<file path="config.mk">
export PLATFORM = ihp-sg13g2
export DESIGN_NAME = uart_sample_framer
export DESIGN_NICKNAME = d
export VERILOG_FILES = /design/src/rtl/uart_frame_pkg.sv /design/src/rtl/sample_ram.sv /design/src/rtl/uart_sample_framer.sv
export SDC_FILE = /design/constraint.sdc
export NUM_CORES = 2
export LEC_CHECK = 0
export BUFFER_PORTS_ARGS = -buffer_cell sg13g2_buf_2
export CORE_ASPECT_RATIO = 0.75
export CORE_MARGIN = 20
export CORE_UTILIZATION = 33
export CTS_CLUSTER_SIZE = 6
export DETAILED_ROUTE_END_ITERATION = 12
export HOLD_SLACK_MARGIN = 0.08
export PLACE_DENSITY = 0.5
export SLEW_MARGIN = 20
export SYNTH_ARGS = -nofsm -noshare
export SYNTH_HDL_FRONTEND = slang
export SYNTH_SLANG_ARGS = --single-unit
export TNS_END_PERCENT = 20
</file>
<file path="constraint.sdc">
create_clock -name clock -period 3.45 [get_ports clock]
set_clock_uncertainty 0.1 [all_clocks]
set_input_delay 0.5175 -clock clock [delete_from_list [all_inputs] [get_ports clock]]
set_output_delay 0.5175 -clock clock [all_outputs]
set_load 0.02 [all_outputs]
</file>
<file path="src/rtl/uart_frame_pkg.sv">
// Shared definitions for the UART receive path: framer FSM states, sample width,
// default frame header and bit timing shared with the receiver.
package uart_frame_pkg;

  typedef enum logic [1:0] {
    SYNC = 2'd0,
    LO   = 2'd1,
    HI   = 2'd2,
    FULL = 2'd3
  } framer_state_t;

  localparam int          SAMPLE_W       = 16;
  localparam logic [7:0]  DEFAULT_HEADER = 8'hA5;
  localparam int          CLKS_PER_BIT   = 434;

endpackage

</file>
<file path="src/rtl/sample_ram.sv">
// Frame buffer: one synchronous write port, one registered read port.
// The array itself has no reset so it maps onto block RAM; only the read register resets.
module sample_ram #(
  parameter int DEPTH = 256,
  parameter int W     = 16,
  parameter int AW    = $clog2(DEPTH)
) (
  input  logic          i_clock,
  input  logic          i_clr,
  input  logic          i_we,
  input  logic [AW-1:0] i_waddr,
  input  logic [W-1:0]  i_wdata,
  input  logic [AW-1:0] i_raddr,
  output logic [W-1:0]  o_rdata
);

  logic [W-1:0] r_mem [DEPTH];

  always_ff @(posedge i_clock) begin
    if (i_we) r_mem[i_waddr] <= i_wdata;
  end

  always_ff @(posedge i_clock) begin
    if (i_clr) o_rdata <= '0;
    else       o_rdata <= r_mem[i_raddr];
  end

endmodule

</file>
<file path="src/rtl/uart_sample_framer.sv">
// Aligns the received byte stream on a header byte, packs little-endian byte pairs
// into 16-bit samples and holds one complete frame until the FFT stage acknowledges it.
module uart_sample_framer
  import uart_frame_pkg::*;
#(
  parameter int         N_SAMPLES   = 256,
  parameter logic [7:0] HEADER      = DEFAULT_HEADER,
  parameter int         GAP_TIMEOUT = 43400,
  parameter int         AW          = $clog2(N_SAMPLES)
) (
  input  logic                clock,
  input  logic                clr,
  input  logic [7:0]          rx_data,
  input  logic                rx_valid,
  input  logic [AW-1:0]       rd_addr,
  output logic [SAMPLE_W-1:0] rd_data,
  output logic                frame_ready,
  input  logic                frame_ack,
  output logic [AW:0]         sample_count,
  output logic                overrun,
  output logic                resync,
  output logic [1:0]          dbg_state
);

  // Handshakes: rx_valid is a one-cycle strobe with no backpressure (a byte is consumed
  // in the cycle it is offered); frame_ready stays high until frame_ack is seen in FULL.

  localparam int          TW      = $clog2(GAP_TIMEOUT + 1);
  localparam logic [TW-1:0] TMO_V = TW'(GAP_TIMEOUT);
  localparam logic [AW:0] LAST_V  = (AW + 1)'(N_SAMPLES - 1);

  framer_state_t r_state;
  logic [AW:0]   r_count;
  logic [7:0]    r_low;
  logic [TW-1:0] r_timer;
  logic          r_overrun;
  logic          r_resync;

  logic                w_timeout;
  logic                w_we;
  logic [SAMPLE_W-1:0] w_wdata;

  assign w_timeout = (r_timer == TMO_V);
  assign w_we      = (r_state == HI) && rx_valid;
  assign w_wdata   = {rx_data, r_low};

  always_ff @(posedge clock) begin
    if (clr) begin
      r_state   <= SYNC;
      r_count   <= '0;
      r_low     <= '0;
      r_timer   <= '0;
      r_overrun <= 1'b0;
      r_resync  <= 1'b0;
    end else begin
      r_resync <= 1'b0;
      case (r_state)
        SYNC: begin
          r_timer <= '0;
          if (rx_valid && (rx_data == HEADER)) begin
            r_state <= LO;
            r_count <= '0;
          end
        end
        LO, HI: begin
          // A byte in the same cycle as the timeout wins and reloads the timer.
          if (rx_valid) begin
            r_timer <= '0;
            if (r_state == LO) begin
              r_low   <= rx_data;
              r_state <= HI;
            end else begin
              r_count <= r_count + 1'b1;
              r_state <= (r_count == LAST_V) ? FULL : LO;
            end
          end else if (w_timeout) begin
            r_state  <= SYNC;
            r_count  <= '0;
            r_timer  <= '0;
            r_resync <= 1'b1;
          end else begin
            r_timer <= r_timer + 1'b1;
          end
        end
        FULL: begin
          r_timer <= '0;
          if (rx_valid) r_overrun <= 1'b1;
          if (frame_ack) begin
            r_state <= SYNC;
            r_count <= '0;
          end
        end
        default: r_state <= SYNC;
      endcase
    end
  end

  sample_ram #(
    .DEPTH(N_SAMPLES),
    .W    (SAMPLE_W),
    .AW   (AW)
  ) u_ram (
    .i_clock(clock),
    .i_clr  (clr),
    .i_we   (w_we),
    .i_waddr(r_count[AW-1:0]),
    .i_wdata(w_wdata),
    .i_raddr(rd_addr),
    .o_rdata(rd_data)
  );

  assign frame_ready  = (r_state == FULL);
  assign sample_count = r_count;
  assign overrun      = r_overrun;
  assign resync       = r_resync;
  assign dbg_state    = r_state;

endmodule

</file>
==> run_results.csv <==
group,metric,value,unit
critical_path,cp_slowest_cell,"nor4_1",
global_route,grt_pass1_vias,130000,
synthesis,muxShareOfSynthArea,30.8,%
global_route,grt-ovfl-total,0,
global_route,grt_pass1_wl,1270000,µm
critical_path,crit_required,3830,ps
cells_and_area,drive_gt1_share,9.52,%
clock_network,cts.clk_slew.worst_paths,20,ps
routing,wl_per_cell,49.1,µm
critical_path,crit_family,"simple AND/OR/NAND/NOR gates",
synthesis,synth-xor-area-share,0.0938,%
pwr,comb_power_share,3.2,%
status,failed_checks,"fanout limit",
floorplan,die_x,1240,µm
routing,viasPerCell,6.16,
global_route,grt.total_usage,10.1,%
cells_and_area,area_growth,21.1,%
sta,fin_crit_sh,89.2,%
sta,worst_slack,371,ps
sta,drv_slew,0,
routing,dr_total_vias,118000,
clock_network,cts_buffers,889,
clock_network,cts_sinks,4149,
floorplan,initial_core_util,33.1,%
routing,route.metal4.wl,19300,µm
floorplan,rows,237,
routing,antenna_left,0,
critical_path,cp_common_cell,"o21ai_1",
routing,routed_wl,943000,µm
status,status,"complete, but fails checks",
floorplan,io-pin-count,50,
cells_and_area,layout.nets,19100,
pwr,switching_share,15.9,%
place,dp_hpwl,731000,µm
pwr,intPower,107000,µW
synthesis,synth_seq_area_share,57.1,%
sta,worst_slew_pin_slew,1060,ps
sta,drv_fanout,7,
synthesis,synth_comb_area_leader,"multiplexers",
pwr,netSwitchingPower,20100,µW
critical_path,cp-end-kind,"register",
critical_path,worstPathArrival,3460,ps
global_route,grt_max_degree,17,
place,placed_area,388000,µm²
critical_path,critical_path_class,"in2reg",
clock_network,cts_resized,0,
min_path,hold_class,"reg2reg",
routing,metal3RoutedLength,504000,µm
synthesis,post_synth_num_cell_types,39,
place,placed_cells,18200,
global_route,antenna_found_initial,27,
place,portBuffers,49,
critical_path,cp_max_fo,7,
sta,slew_headroom,57.7,%
place,place_ws,-309,ps
synthesis,syn_avg_cell_area,27.2,µm²
pwr,p_clk_share,45.3,%
routing,route.detailed.drc,0,
routing,drt_iter0_drc,5709,
synthesis,synth_area,356000,µm²
sta,rsz0062_at_grt,"false",
cells_and_area,post-route-cell-area,431000,µm²
clock_network,cts_max_level,7,
clock_network,cts_tree,"done",
synthesis,synth-compound-area-share,2.80,%
floorplan,nWellTaps,0,
sta,hold_violations,0,
cells_and_area,fin_util,40.1,%
critical_path,cp_cell_sequence,"buf_2 -> inv_1 -> buf_2 -> nand2_1 -> buf_1 -> a221oi_1 -> o21ai_1 -> and4_1 -> nor4_1 -> o21ai_1 -> buf_8 -> o21ai_1",
cells_and_area,final_cells,19200,
clock_network,clk_latency,620,ps
sta,clock.fmax,325,MHz
sta,timing.hold.ws,179,ps
floorplan,die_y,939,µm
critical_path,path_buf_inv,5,
clock_network,cts-root-buf,"buf_16",
routing,first_pass_iters,5,
pwr,powerDensity,294,nW/µm²
synthesis,synthSimpleGateAreaFrac,3.40,%
synthesis,synth_cells,13100,
critical_path,setup.worst_path.start_class,"input port",
synthesis,synth-seq-cells,4149,
routing,metal2_length,415000,µm
floorplan,die-area,1160000,µm²
sta,period_minus_slack,3080,ps
pwr,peakVddDrop,7.20,mV
floorplan,core_region_area,1070000,µm²
pwr,p_leak,43.2,µW
job,drv_cap,0,
synthesis,yosysWarnings,1,
pwr,pwr-share-seq,51.5,%
sta,setup_viol,0,
critical_path,slowest_delay,570,ps
place,place.gp.congestion,0.485,
clock_network,cts.path.max_buffers,5,
-- power by group through the flow --
stage | registers (µW) | clock network, µW | logic (µW)
6_report | 65300 | 57300 | 4050
2_1_floorplan | 65700 | 0 | 2760
5_1_grt | 65200 | 59500 | 4330
3_3_place_gp | 65800 | 0 | 3990
3_5_place_dp | 65800 | 0 | 3980
4_1_cts | 65300 | 57500 | 3990
-- sequential cells by signal (all words and copies together), names as in the netlist --
register       count
overrun            1
r_low              8
resync             1
u_ram.r_mem     4096
dbg_state          2
r_timer           16
sample_count       9
u_ram.o_rdata     16
-- synth_stat cells (all sizes together) --
cell type	count	area share (%)
dfrbpq	4149	57
mux2	3833	20
buf	1512	5.8
mux4	1046	11
nand2	813	1.7
o21ai	698	1.8
nand2b	178	0.45
nor2	169	0.36
a21oi	106	0.27
nand3	106	0.27
a22oi	98	0.30
a221oi	93	0.38
nor3	57	0.16
and2	52	0.13
inv	36	0.058
nand4	31	0.095
nor2b	24	0.062
a21o	21	0.075
or2	19	0.048
nor4	14	0.043
xor2	12	0.049
xnor2	11	0.045
or3	7	0.025
or4	6	0.024
and4	3	0.012
nand3b	2	0.0071
and3	1	0.0036
tiehi	1	0.0020
-- tightest hold or removal path, stage by stage (launching register included) --
cell	delay (ps)
dfrbpq_1	170
nand2_1	40
o21ai_1	40
-- cell usage in the layout, fill, tap and decap left out, types with 6 or more instances in the layout --
master            n
dfrbpq_1       4149
tiehi          4149
mux2_1         3831
buf_1          1671
mux4_1         1046
buf_16          954
nand2_1         772
o21ai_1         698
buf_2           524
buf_4           181
nand2b_1        178
nor2_1          155
nand3_1         106
a21oi_1         106
a22oi_1          98
buf_8            97
a221oi_1         93
and2_1           52
nor3_1           50
nand2_2          41
inv_1            33
antennanp        32
nand4_1          31
nor2b_1          23
a21o_1           21
or2_1            19
nor2_2           14
nor4_1           14
xor2_1           12
xnor2_1          11
dlygate4sd3_1    11
nor3_2            7
or3_1             7
or4_1             6
-- final timing paths --
kind	start	to	slack (ps)	cells past startpoint
setup / recovery	rd_addr[3]	u_ram.o_rdata[1]$_SDFF_PP0_	370	12
hold reg to reg	u_ram.r_mem[202][10]$_DFFE_PP_	u_ram.r_mem[202][10]$_DFFE_PP_	180	2
hold / removal	u_ram.r_mem[202][10]$_DFFE_PP_	u_ram.r_mem[202][10]$_DFFE_PP_	180	2
setup reg to reg	sample_count[2]$_SDFFE_PP0P_	u_ram.r_mem[197][4]$_DFFE_PP_	390	7
-- cells by family after synthesis --
kind of cell / after synthesis
compound gates: 1016
other cells: 1
xor+xnor: 23
flops: 4149
buf+inv: 1548
simple gates: 1482
mux: 4879
-- routing by layer --
layer	track usage (%)	part of all wire, %
Metal2	20.1	44
Metal5	0.199	0.56
Metal3	19.9	53
Metal4	0.254	2.0
-- cell type report --
cell class	count	area (µm²)
fill	62400	643000
sequential	4149	203000
multi-input combinational	7400	132000
clock buffer	942	42700
tie	4149	30100
timing repair buffer	2496	22500
inverter	36	205
antenna	32	174
-- stage by stage --
step,setup TNS (ps),power [µW]
3_5_place_dp,-389,69700
5_1_grt,0,129000
6_report,0,127000
3_3_place_gp,-610,69800
2_1_floorplan,0,68500
4_1_cts,0,127000
-- what timing repair did --
action,4_1_cts,5_1_grt
endpoints found under the setup margin,0,0
endpoints found under the hold margin,49,0
hold buffers,11,0
setup buffers,0,0
(Power assumes the default switching activity.)
